--- src/rtl/rule_scan_scheduler_if.sv ---
// rule_scan_scheduler_if: start/rule-select/status bundle between controller and scheduler
interface rule_scan_scheduler_if;
  logic       EN_REGRAS;
  logic [5:0] Ativo_UP;
  logic [3:0] Regras;
  logic       rule_valid;
  logic       Reset_inf;
  logic       EN_defuzzy;
  logic       busy;
  logic       done;
  logic       no_fire;
  logic [3:0] n_rules;
`ifdef FUZZY_SCHED_ABORT_EN
  logic       abort;
  modport master (output EN_REGRAS, Ativo_UP, abort,
                  input Regras, rule_valid, Reset_inf, EN_defuzzy, busy, done, no_fire, n_rules);
  modport slave  (input EN_REGRAS, Ativo_UP, abort,
                  output Regras, rule_valid, Reset_inf, EN_defuzzy, busy, done, no_fire, n_rules);
`else
  modport master (output EN_REGRAS, Ativo_UP,
                  input Regras, rule_valid, Reset_inf, EN_defuzzy, busy, done, no_fire, n_rules);
  modport slave  (input EN_REGRAS, Ativo_UP,
                  output Regras, rule_valid, Reset_inf, EN_defuzzy, busy, done, no_fire, n_rules);
`endif
endinterface

--- src/rtl/rule_scan_scheduler.sv ---
// rule_scan_scheduler: scans the 3x3 fuzzy rule grid, presenting active rules to inference; optional abort via FUZZY_SCHED_ABORT_EN
module rule_scan_scheduler #(
  parameter int unsigned HOLD_CYC   = 2,
  parameter int unsigned DEFUZZ_LAT = 3
) (
  input logic clk_0,
  input logic Srst,
  rule_scan_scheduler_if.slave s
);
  typedef enum logic [2:0] {IDLE, CLEAR, SCAN, DEFUZZ, WAIT, DONE} state_t;
  localparam logic [3:0] HLAST = 4'(HOLD_CYC - 1);
  localparam logic [3:0] WLAST = 4'(DEFUZZ_LAT - 1);
  state_t state_q, state_d;
  logic [1:0] rs_q, i1_q, i1_d, i2_q, i2_d;
  logic [3:0] hcnt_q, hcnt_d, wcnt_q, wcnt_d, nr_q, nr_d;
  logic [5:0] act_q, act_d;
  logic [2:0] a1, a2;
  logic nf_q, nf_d, rv_q, rinf_q, edf_q, busy_q, done_q, cur_on, nxt_on, rdy;
  assign rdy    = rs_q[1];
  assign a1     = act_q[2:0];
  assign a2     = act_q[5:3];
  assign cur_on = a1[i1_q] & a2[i2_q];
  assign nxt_on = (state_d == SCAN) & a1[i1_d] & a2[i2_d];
  assign s.Regras     = {i1_q, i2_q};
  assign s.rule_valid = rv_q;
  assign s.Reset_inf  = rinf_q;
  assign s.EN_defuzzy = edf_q;
  assign s.busy       = busy_q;
  assign s.done       = done_q;
  assign s.no_fire    = nf_q;
  assign s.n_rules    = nr_q;
  // two-flop release synchronizer: starts are only honoured once reset release has settled
  always_ff @(posedge clk_0 or negedge Srst)
    if (!Srst) rs_q <= '0;
    else rs_q <= {rs_q[0], 1'b1};
  // next-state: walk combos row-major, dwelling HOLD_CYC cycles on active ones
  always_comb begin
    state_d = state_q;
    i1_d    = i1_q;
    i2_d    = i2_q;
    hcnt_d  = hcnt_q;
    wcnt_d  = wcnt_q;
    act_d   = act_q;
    nf_d    = nf_q;
    nr_d    = nr_q;
    case (state_q)
      IDLE: if (rdy && s.EN_REGRAS) begin
        state_d = CLEAR;
        act_d   = s.Ativo_UP;
        nf_d    = 1'b0;
        nr_d    = '0;
      end
      CLEAR: begin
        state_d = SCAN;
        hcnt_d  = '0;
      end
      SCAN: if (!cur_on || hcnt_q == HLAST) begin
        hcnt_d = '0;
        if (i2_q != 2'd2) i2_d = i2_q + 2'd1;
        else if (i1_q != 2'd2) begin
          i2_d = '0;
          i1_d = i1_q + 2'd1;
        end else begin
          state_d = (nr_q != '0) ? DEFUZZ : DONE;
          nf_d    = (nr_q == '0);
          i1_d    = '0;
          i2_d    = '0;
        end
      end else hcnt_d = hcnt_q + 4'd1;
      DEFUZZ: begin
        state_d = (DEFUZZ_LAT == 0) ? DONE : WAIT;
        wcnt_d  = '0;
      end
      WAIT: if (wcnt_q == WLAST) state_d = DONE;
            else wcnt_d = wcnt_q + 4'd1;
      default: state_d = IDLE;
    endcase
`ifdef FUZZY_SCHED_ABORT_EN
    if (s.abort && state_q != IDLE) begin
      state_d = IDLE;
      i1_d    = '0;
      i2_d    = '0;
      hcnt_d  = '0;
    end
`endif
  end
  // state and registered outputs, all derived from the next state
  always_ff @(posedge clk_0 or negedge Srst)
    if (!Srst) begin
      state_q <= IDLE;
      i1_q    <= '0;
      i2_q    <= '0;
      hcnt_q  <= '0;
      wcnt_q  <= '0;
      act_q   <= '0;
      nf_q    <= 1'b0;
      nr_q    <= '0;
      rv_q    <= 1'b0;
      rinf_q  <= 1'b0;
      edf_q   <= 1'b0;
      busy_q  <= 1'b0;
      done_q  <= 1'b0;
    end else begin
      state_q <= state_d;
      i1_q    <= i1_d;
      i2_q    <= i2_d;
      hcnt_q  <= hcnt_d;
      wcnt_q  <= wcnt_d;
      act_q   <= act_d;
      nf_q    <= nf_d;
      nr_q    <= nr_d + {3'b0, nxt_on & (hcnt_d == 4'd0)};
      rv_q    <= nxt_on;
      rinf_q  <= (state_d == CLEAR);
      edf_q   <= (state_d == DEFUZZ);
      busy_q  <= (state_d != IDLE);
      done_q  <= (state_d == DONE);
    end
endmodule

--- src/flat_wrapper.sv ---
// flat-port wrapper written by rule: the top's interface ports become plain ports
module rule_scan_scheduler_flat 
#(
  parameter int unsigned HOLD_CYC   = 2,
  parameter int unsigned DEFUZZ_LAT = 3
)
  (clk_0, Srst, s_EN_REGRAS, s_Ativo_UP, s_Regras, s_rule_valid, s_Reset_inf, s_EN_defuzzy, s_busy, s_done, s_no_fire, s_n_rules);
  rule_scan_scheduler_if s_i ();
  input logic clk_0;
  input logic Srst;
  input wire logic [$bits(s_i.EN_REGRAS)-1:0] s_EN_REGRAS;
  input wire logic [$bits(s_i.Ativo_UP)-1:0] s_Ativo_UP;
  output wire logic [$bits(s_i.Regras)-1:0] s_Regras;
  output wire logic [$bits(s_i.rule_valid)-1:0] s_rule_valid;
  output wire logic [$bits(s_i.Reset_inf)-1:0] s_Reset_inf;
  output wire logic [$bits(s_i.EN_defuzzy)-1:0] s_EN_defuzzy;
  output wire logic [$bits(s_i.busy)-1:0] s_busy;
  output wire logic [$bits(s_i.done)-1:0] s_done;
  output wire logic [$bits(s_i.no_fire)-1:0] s_no_fire;
  output wire logic [$bits(s_i.n_rules)-1:0] s_n_rules;
  assign s_i.EN_REGRAS = s_EN_REGRAS;
  assign s_i.Ativo_UP = s_Ativo_UP;
  assign s_Regras = s_i.Regras;
  assign s_rule_valid = s_i.rule_valid;
  assign s_Reset_inf = s_i.Reset_inf;
  assign s_EN_defuzzy = s_i.EN_defuzzy;
  assign s_busy = s_i.busy;
  assign s_done = s_i.done;
  assign s_no_fire = s_i.no_fire;
  assign s_n_rules = s_i.n_rules;
  rule_scan_scheduler #(.HOLD_CYC(HOLD_CYC), .DEFUZZ_LAT(DEFUZZ_LAT)) u_core (.clk_0(clk_0), .Srst(Srst), .s(s_i));
endmodule
--- config.mk ---
export PLATFORM = ihp-sg13g2
export DESIGN_NAME = rule_scan_scheduler_flat
export DESIGN_NICKNAME = d
export VERILOG_FILES = /design/src/rtl/rule_scan_scheduler_if.sv /design/src/rtl/rule_scan_scheduler.sv /design/src/flat_wrapper.sv
export SDC_FILE = /design/constraint.sdc
export NUM_CORES = 1
export LEC_CHECK = 0
export BUFFER_PORTS_ARGS = -buffer_cell sg13g2_buf_2
export CAP_MARGIN = 20
export CORE_ASPECT_RATIO = 0.7
export CORE_MARGIN = 20
export CORE_UTILIZATION = 30
export CTS_CLUSTER_SIZE = 6
export DETAILED_ROUTE_END_ITERATION = 7
export PLACE_DENSITY = 0.57
export SETUP_SLACK_MARGIN = 0.05
export SLEW_MARGIN = 20
export SYNTH_ARGS = -nofsm -noshare
export SYNTH_HDL_FRONTEND = slang
export SYNTH_SLANG_ARGS = --single-unit
--- constraint.sdc ---
create_clock -name clk_0 -period 1.9 [get_ports clk_0]
set_input_delay 0.38 -clock clk_0 [delete_from_list [all_inputs] [get_ports clk_0]]
set_output_delay 0.38 -clock clk_0 [all_outputs]
set_load 0.05 [all_outputs]
==> impl_metrics.tcl, run 1 <==
set metrics [dict create \
    drv_cap 0 \
    synth_cell_type_count 31 \
    rsz0062_at_grt "no" \
    drt-vias-per-instance 6.11 \
    yosysSeqAreaShare 0.524 \
    hold_depth 0 \
    fanout_violations 0 \
    wire_per_inst_um 25.1 \
    cp.arrival_ns 1.83 \
    cts-root-buf "buf_4" \
    avgSynthCellArea_um2 17.7 \
    finalNonFillerCells 222 \
    ctsResizeCount 0 \
    tritoncts.num_buffers 9 \
    clockPowerShare 0.141 \
    port_buffers 22 \
    drc 0 \
    die-area_um2 20100 \
    synthesis.nets 183 \
    period_minus_slack_ns 1.72 \
    drtPass1Iterations 4 \
    synth-warning-count 1 \
    hp-class "reg2reg" \
    grt_pass1_vias 1431 \
    relSlewSlack 0.879 \
    worstRegToRegCells 11 \
    p_int_mw 1.77 \
    ys.flop_type "dfrbpq_1" \
    cp-end-kind "flop" \
    hold_ws_ns 0.198 \
    yosysTopAreaCell "dfrbpq_1" \
    grt_pass1_wl_um 8720 \
    hp-start "u_core.rs_q[0]" \
    synth_most_common_cell "dfrbpq_1" \
    synth_top_area_share 0.524 \
    rr_endpoint "u_core.s.n_rules[3]" \
    clockBufferDepth 2 \
    via_count 1357 \
    final_hold_viol_count 0 \
    swShare 0.318 \
    place_congestion 0.513 \
    cp_max_fo 7 \
    synth_cells 174 \
    area_growth_pct 14.2 \
    rows 21 \
    layout-drive-gt1-share 0.194 \
    fin_ws_ns 0.180 \
    overflow 0 \
    core_um2 9600 \
    tightestPinTransition_ns 0.303 \
    p_leak_nw 392 \
    grt_start_max_net_pins 9 \
    ys_top_cells_by_area "dfrbpq_1 52%, mux2_1 7.6%, o21ai_1 3.5%" \
    die_h_um 125 \
    ys_seq_elements 33 \
    cp-start-kind "flop" \
    insertion_delay_ns 0.23 \
    ff2ff_setup_slack_ns 0.18 \
    well_tap_count 0 \
    netlist_area_um2 3090 \
    ant_nets 0 \
    ir_drop_mv 11.1 \
    min_to "u_core.rs_q[1]" \
    crit_type "reg2reg" \
    clkSinkCount 33 \
    p_total_mw 2.60 \
    timing.setup.tns_ns 0 \
    fin_nets 226 \
    h-tree-depth 3 \
    p_per_area_nw_per_um2 736 \
    timing.rr.start "u_core.i2_q[1]" \
    die_w_um 161 \
    p_switching_mw 0.827 \
    grt_use_total 0.0402 \
    io_pins 23 \
    insertedDiodeCount 0 \
    pwr-share-comb 0.336 \
    final_max_slew_viol_count 0 \
    skew_ns 0.00733 \
    antenna_found_initial 0 \
    finalWirelength_um 5560 \
    finalSetupViolCount 0 \
    initial_core_util 0.322 \
    finalCritPeriodShare 0.905 \
    pre_cts_ws_ns 0.107 \
    crit_start "u_core.i2_q[1]" \
    fmax_mhz 581 \
    outcome "finished clean" \
    required_ns 2.01 \
    synthTopCellsByCount "33 x dfrbpq_1, 14 x nand2_1, 13 x mux2_1" \
    post-place-cells 203 \
    clk_pin_slew_ns 0.05 \
    drt_iter0_drc 38 \
    dp_hpwl_um 4280 \
    p_seq_frac 0.523 \
    cts_tree "done" \
]
==> placed cells by master (no fill, tap or decap) <==
master    instances
buf_1            11
mux2_2            2
a21o_1            6
and3_1            3
buf_2            24
mux2_1           13
and2_1            2
tiehi             1
nor2b_2           2
dfrbpq_1         33
nor2b_1           6
nand2_1          14
nor3_2            1
nand2b_1          4
nand2_2           1
o21ai_1          12
nor4_1            2
buf_4            10
inv_1            19
nor3_1            6
or2_1             3
and4_1            2
a21oi_1           9
or3_1             1
or4_1             1
nand4_1           2
xnor2_1           3
nor2_1           12
a221oi_1          3
and4_2            3
nand3_1           7
a22oi_1           4
==> logic make-up after synthesis <==
group / count (synthesis) / synth area share
AO/OA/AOI/OAI: 34 / 0.115
XOR/XNOR: 3 / 0.0141
buffers and inverters: 16 / 0.0353
flip-flops: 33 / 0.524
multiplexers: 15 / 0.0893
other: 1 / 0.00235
AND/OR/NAND/NOR: 72 / 0.221
==> sequential cells by signal (all words and copies together), names as in the netlist, 2 cells and up <==
register and flops:
u_core.act_q 6, u_core.hcnt_q 4, u_core.i1_q 2, u_core.i2_q 2, u_core.rs_q 2, u_core.s.n_rules 4, u_core.state_q 3, u_core.wcnt_q 4
==> critical path, cell delays in order, from the launching register on <==
cell	delay (ns)
dfrbpq_1	0.25
mux2_1	0.18
mux2_2	0.14
nand4_1	0.06
buf_4	0.11
buf_1	0.08
and4_2	0.18
nor3_2	0.05
a221oi_1	0.14
buf_2	0.13
nand4_1	0.13
mux2_1	0.16
==> what timing repair did <==
item,4_1_cts,5_1_grt
endpoints found under the setup margin,0,4
hold buffers,0,0
hold endpoints to repair,0,0
setup buffers,0,3
==> area by class of cell <==
type	instances	area (um^2)
Fill cell	631	6080
Sequential cell	33	1620
Multi-Input combinational cell	124	1360
Timing Repair Buffer	36	312
Clock buffer	9	131
Inverter	12	65.3
Clock inverter	7	38.1
Tie cell	1	7.26
==> layer usage <==
metal,vias up,GRT usage,wire length [um]
Metal5,-,0,0
Metal2,610,0.0785,2310
Metal1,733,-,-
Metal3,14,0.0813,3170
Metal4,0,0,75
==> worst max path at each step <==
stage / end / slack, ns / cells past startpoint
2_1_floorplan: u_core.s.n_rules[3] / 0.07 / 9
3_5_place_dp: u_core.s.n_rules[3] / 0.11 / 8
3_3_place_gp: u_core.s.n_rules[3] / 0.15 / 8
6_report: u_core.s.n_rules[3] / 0.18 / 11
4_1_cts: u_core.s.n_rules[3] / 0.09 / 8
5_1_grt: u_core.s.n_rules[3] / 0.11 / 9
==> metrics by stage <==
step                 util  cell area, um^2
global route        0.367             3530
floorplan               -             3090
global placement    0.346             3330
detailed placement  0.346             3330
CTS                 0.364             3490
finish              0.367             3530
==> power by group through the flow <==
stage / Combinational [mW] / Clock, mW / Sequential (mW)
after global placement: 0.848 / 0 / 1.37
after global routing: 0.959 / 0.404 / 1.38
after detailed placement: 0.852 / 0 / 1.37
after CTS: 0.856 / 0.377 / 1.36
after floorplan: 0.515 / 0 / 1.47
final: 0.873 / 0.365 / 1.36
No activity file was read; power rests on OpenSTA's default activity.
==> run 2, diff against run 1 <==
--- a/config.mk
+++ b/config.mk
@@ -12,6 +12,7 @@
 export CORE_UTILIZATION = 30
 export CTS_CLUSTER_SIZE = 6
 export DETAILED_ROUTE_END_ITERATION = 7
+export HOLD_SLACK_MARGIN = 0.02
 export PLACE_DENSITY = 0.57
 export SETUP_SLACK_MARGIN = 0.05
 export SLEW_MARGIN = 20
==> constraint.sdc (replaced) <==
create_clock -name clk_0 -period 1.9 [get_ports clk_0]
set_input_delay 0.38 -clock clk_0 [delete_from_list [all_inputs] [get_ports clk_0]]
set_output_delay 0.38 -clock clk_0 [all_outputs]
set_load 0.1 [all_outputs]
==> run 2 against run 1 <==
Against the previous run:
- final cell count rose by 0.45%
- critical path type unchanged
- combinational power rose by 17%
- clock-buffer cell count did not move
- clock power fell by 1%
- global-route usage barely moved
- setup slack improved by 0.028 ns
- maximum frequency rose by 1.7%
- highest routed layer unchanged
- register-to-register slack improved by 0.03 ns
==> impl_metrics.tcl, run 2 (same netlist as run 1, synthesis figures left out) <==
set metrics [dict create \
    ctsHoldBuffers 0 \
    worst_path_largest_cell_delay_ns 0.27 \
    finalCritPeriodShare 0.890 \
    rows 21 \
    dr_wl_metal4_um 53 \
    die-area_um2 20100 \
    place_congestion 0.515 \
    layout-drive-gt1-share 0.206 \
    ant_nets 0 \
    io_pins 23 \
    skew_ns 0.00549 \
    required_ns 2.01 \
    p_int_mw 1.77 \
    clockPowerShare 0.132 \
    cp-start-kind "flop" \
    core_um2 9600 \
    grt_use_total 0.0406 \
    drtPass1Iterations 4 \
    wl_metal3_um 3220 \
    insertion_delay_ns 0.22 \
    area_growth_pct 14.4 \
    drv_cap 0 \
    cp_max_fo 7 \
    ir_drop_mv 5.63 \
    fanout_violations 0 \
    path_cells "mux2_1 -> mux2_2 -> nand4_1 -> a21o_1 -> a21o_1 -> a221oi_1 -> buf_2 -> nand4_1 -> mux2_1" \
    relSlewSlack 0.853 \
    drt-vias-per-instance 6.15 \
    place_area_um2 3350 \
    hold_ws_ns 0.196 \
    p_switching_mw 0.981 \
    num-fill-cells 622 \
    tritoncts.num_buffers 9 \
    antenna_found_initial 0 \
    h-tree-depth 3 \
    stdcell_area_um2 3530 \
    insertedDiodeCount 0 \
    die_w_um 161 \
    final_hold_viol_count 0 \
    swShare 0.357 \
    fin_nets 227 \
    period_minus_slack_ns 1.69 \
    grt_start_max_net_pins 9 \
    drt_iter0_drc 34 \
    top_layer "Metal4" \
    well_tap_count 0 \
    layout_commonest_cell "dfrbpq_1" \
    largest_register_ffs 6 \
    drc 0 \
    grt_pass1_vias 1491 \
    ctsResizeCount 0 \
    final_cell_mix "29 x dfrbpq_1, 24 x buf_2, 19 x inv_1, 14 x nand2_1" \
    fmax_mhz 591 \
    outcome "finished clean" \
    wl_metal2_um 2370 \
    dp_hpwl_um 4320 \
    largest_register "u_core.act_q" \
    grt_pass1_wl_um 8940 \
    timing.setup.tns_ns 0 \
    cp.arrival_ns 1.80 \
    clkSinkCount 33 \
    crit_slowest_cell "nand4_1" \
    cts-root-buf "buf_4" \
    crit_type "reg2reg" \
    p_seq_frac 0.496 \
    tightestPinTransition_ns 0.368 \
    hp-class "reg2reg" \
    p_leak_nw 391 \
    cp-end-kind "flop" \
    wire_per_inst_um 25.3 \
    overflow 0 \
    die_h_um 125 \
    fin_ws_ns 0.208 \
    finalWirelength_um 5640 \
    clockBufferDepth 2 \
    p_per_area_nw_per_um2 778 \
    initial_core_util 0.322 \
    clk_pin_slew_ns 0.04 \
    finalSetupViolCount 0 \
    pwr-share-comb 0.372 \
    cts_tree "done" \
    rsz0062_at_grt "no" \
    port_buffers 22 \
    via_count 1371 \
    pre_cts_ws_ns 0.147 \
    final_max_slew_viol_count 0 \
]
## run 2: changes by cell type in the layout (fill, tap and decap cells not counted)
cell,change
buf_1,+2
buf_4,-1
dfrbpq_1,-4
dfrbpq_2,+4
## run 2: stage by stage
stage,util,power [mW],std cells
after floorplan,-,2.15,174
after global placement,0.349,2.39,205
after detailed placement,0.349,2.39,205
after CTS,0.366,2.75,221
after global routing,0.368,2.89,223
final,0.368,2.75,223
## run 2: timing repair
| item | 4_1_cts | 5_1_grt |
|---|---|---|
| setup buffers | 0 | 2 |
| setup endpoints to repair | 0 | 4 |
| endpoints found under the hold margin | 0 | 0 |
## run 2: critical path: cells and delay by family (launching register included)
| family | cells | cell delay (ns) |
|---|---|---|
| buf+inv | 1 | 0.12 |
| mux | 3 | 0.40 |
| simple gates | 2 | 0.40 |
| compound gates | 3 | 0.43 |
| flops | 1 | 0.22 |
## run 2: final timing paths
path / cells past startpoint / from / slack [ns] / endpoint
max: 9 / u_core.i2_q[1] / 0.21 / u_core.s.n_rules[3]
min: 0 / u_core.rs_q[0] / 0.20 / u_core.rs_q[1]
max reg2reg: 9 / u_core.i2_q[1] / 0.21 / u_core.s.n_rules[3]
min reg2reg: 0 / u_core.rs_q[0] / 0.20 / u_core.rs_q[1]
max in group asynchronous: 2 / Srst / 1.19 / u_core.hcnt_q[1]
min in group asynchronous: 1 / Srst / 0.41 / u_core.s.rule_valid
## run 2: per-layer routing
| layer | up-vias | track usage |
|---|---|---|
| Metal1 | 730 | - |
| Metal2 | 629 | 0.0792 |
| Metal4 | 0 | 0 |
| Metal3 | 12 | 0.0823 |
| Metal5 | - | 0 |
## run 2: layout make-up
cell class              count  area (um^2)  area share
clock buffers               9          131      0.0370
clock inverters             7         38.1      0.0108
inverters                  12         65.3      0.0185
multi-input cells         124         1360       0.384
flip-flops and latches     33         1620       0.460
tie cells                   1         7.26     0.00205
repair buffers             37          312      0.0883
## run 2: power by group through the flow
stage	registers, mW	logic (mW)	clock network, mW
global route	1.38	1.11	0.401
floorplan	1.63	0.515	0
global placement	1.37	1.02	0
finish	1.36	1.02	0.361
detailed placement	1.38	1.01	0
CTS	1.36	1.02	0.372
==> run 3, diff against run 2 <==
==> constraint.sdc (replaced) <==
create_clock -name clk_0 -period 1.75 [get_ports clk_0]
set_input_delay 0.35 -clock clk_0 [delete_from_list [all_inputs] [get_ports clk_0]]
set_output_delay 0.35 -clock clk_0 [all_outputs]
set_load 0.1 [all_outputs]
==> run 3 against run 2 <==
Against the previous run:
- first-iteration DRC count shrank 5.9%
- critical path type unchanged
- combinational power increased by 23%
- final area is 4.0% higher
- largest power group unchanged
- global-route usage up 0.14 points
- worst hold slack improved by 0.0037 ns
- sequential share of layout area decreased by 1.7 points
- utilization up 1.5 points
- sequential cell count unchanged
- total power up 12%
==> impl_metrics.tcl, run 3 (same netlist as run 1, synthesis figures left out) <==
set metrics [dict create \
    outcome "finished clean" \
    ir_drop_mv 6.72 \
    final_max_slew_viol_count 0 \
    overflow 0 \
    wire_per_inst_um 24.5 \
    largest_register_ffs 6 \
    skew_ns 0.00582 \
    relSlewSlack 0.888 \
    cts-root-buf "buf_4" \
    ant_nets 0 \
    hp-start "u_core.rs_q[0]" \
    cp-end-kind "flop" \
    final_cell_mix "29 x buf_2, 29 x dfrbpq_1, 25 x buf_1, 19 x inv_1, 14 x nand2_1" \
    h-tree-depth 3 \
    drtPass1Iterations 4 \
    grt_pass1_wl_um 9220 \
    clockBufferDepth 2 \
    drt_iter0_drc 32 \
    dp_hpwl_um 4410 \
    die-area_um2 20100 \
    place_congestion 0.520 \
    clkSinkCount 33 \
    finalSetupViolCount 0 \
    die_h_um 125 \
    timing.setup.tns_ns 0 \
    core_um2 9600 \
    crit_type "reg2reg" \
    finalWirelength_um 5880 \
    drt-vias-per-instance 5.97 \
    cts_tree "done" \
    hold_ws_ns 0.200 \
    drv_cap 0 \
    grt_start_max_net_pins 9 \
    num-fill-cells 614 \
    antenna_found_initial 0 \
    die_w_um 161 \
    cp_max_fo 7 \
    layout-drive-gt1-share 0.217 \
    p_per_area_nw_per_um2 840 \
    fin_nets 244 \
    largest_register "u_core.act_q" \
    insertedDiodeCount 0 \
    rows 21 \
    drc 0 \
    via_count 1432 \
    p_leak_nw 387 \
    required_ns 1.86 \
    fmax_mhz 612 \
    pre_cts_ws_ns -0.0369 \
    finalCritPeriodShare 0.933 \
    well_tap_count 0 \
    io_pins 23 \
    cp-start-kind "flop" \
    initial_core_util 0.322 \
    tightestPinTransition_ns 0.281 \
    grt_use_total 0.0420 \
    crit_start "u_core.i1_q[0]" \
    port_buffers 22 \
    fin_ws_ns 0.117 \
    hp-class "reg2reg" \
    grt_pass1_vias 1545 \
    final_hold_viol_count 0 \
    tritoncts.num_buffers 9 \
    fanout_violations 0 \
    cp.arrival_ns 1.74 \
    period_minus_slack_ns 1.63 \
    timing.rr.start "u_core.i1_q[0]" \
    rsz0062_at_grt "yes" \
    area_growth_pct 18.9 \
    clk_pin_slew_ns 0.04 \
    insertion_delay_ns 0.23 \
]
## run 3: cell types whose count changed in the layout (fill, tap and decap cells not counted)
cell | before | now
buf_1 | 13 | 25
nor3_2 | 1 | 2
buf_2 | 24 | 29
nor3_1 | 6 | 5
## run 3: what timing repair did
| action | 4_1_cts | 5_1_grt |
|---|---|---|
| setup buffers | 2 | 4 |
| hold buffers | 0 | 0 |
| gates resized for setup | 0 | 5 |
| pin swaps | 1 | 3 |
| endpoints found under the setup margin | 4 | 4 |
## run 3: report_power, final
part | switching (mW) | total (mW) | internal, mW
Sequential | 0.105 | 1.44 | 1.33
Clock | 0.199 | 0.400 | 0.200
Combinational | 0.795 | 1.25 | 0.456
Total | 1.10 | 3.09 | 1.99
## run 3: area by class of cell
cell class	count	area, um^2	share of cell area
Sequential cell	33	1620	0.442
Inverter	12	65.3	0.0178
Clock buffer	9	131	0.0356
Tie cell	1	7.26	0.00198
Timing Repair Buffer	54	445	0.121
Clock inverter	7	38.1	0.0104
Multi-Input combinational cell	124	1360	0.371
## run 3: routing by layer
| layer | vias up | wire length [um] | global-route usage |
|---|---|---|---|
| Metal1 | 766 | - | - |
| Metal2 | 635 | 2490 | 0.0812 |
| Metal3 | 29 | 3330 | 0.0856 |
| Metal4 | 2 | 63 | 0 |
| Metal5 | - | 4 | 0 |
## run 3: stage by stage
stage / area, um^2 / total power, mW / instances / util
detailed placement: 3440 / 2.64 / 218 / 0.359
CTS: 3630 / 3.06 / 236 / 0.378
global placement: 3440 / 2.65 / 218 / 0.359
finish: 3670 / 3.09 / 240 / 0.382
global route: 3670 / 3.24 / 240 / 0.382
floorplan: 3100 / 2.33 / 174 / -
## run 3: critical path: stages, from the launching register on
cell	delay [ns]
dfrbpq_2	0.22
mux2_1	0.14
or2_1	0.08
nand4_1	0.20
buf_2	0.14
a21o_1	0.14
a21o_1	0.12
a221oi_1	0.09
buf_2	0.12
nand4_1	0.10
mux2_1	0.15
## run 3: path summary, 6_finish.rpt
path	to	slack (ns)	cells after the start
worst max-delay path	u_core.s.n_rules[3]	0.12	10
worst min-delay path	u_core.rs_q[1]	0.20	0
worst max register to register	u_core.s.n_rules[3]	0.12	10
worst min register to register	u_core.rs_q[1]	0.20	0
max in group asynchronous	u_core.s.busy	0.95	3
min in group asynchronous	u_core.act_q[3]	0.36	1
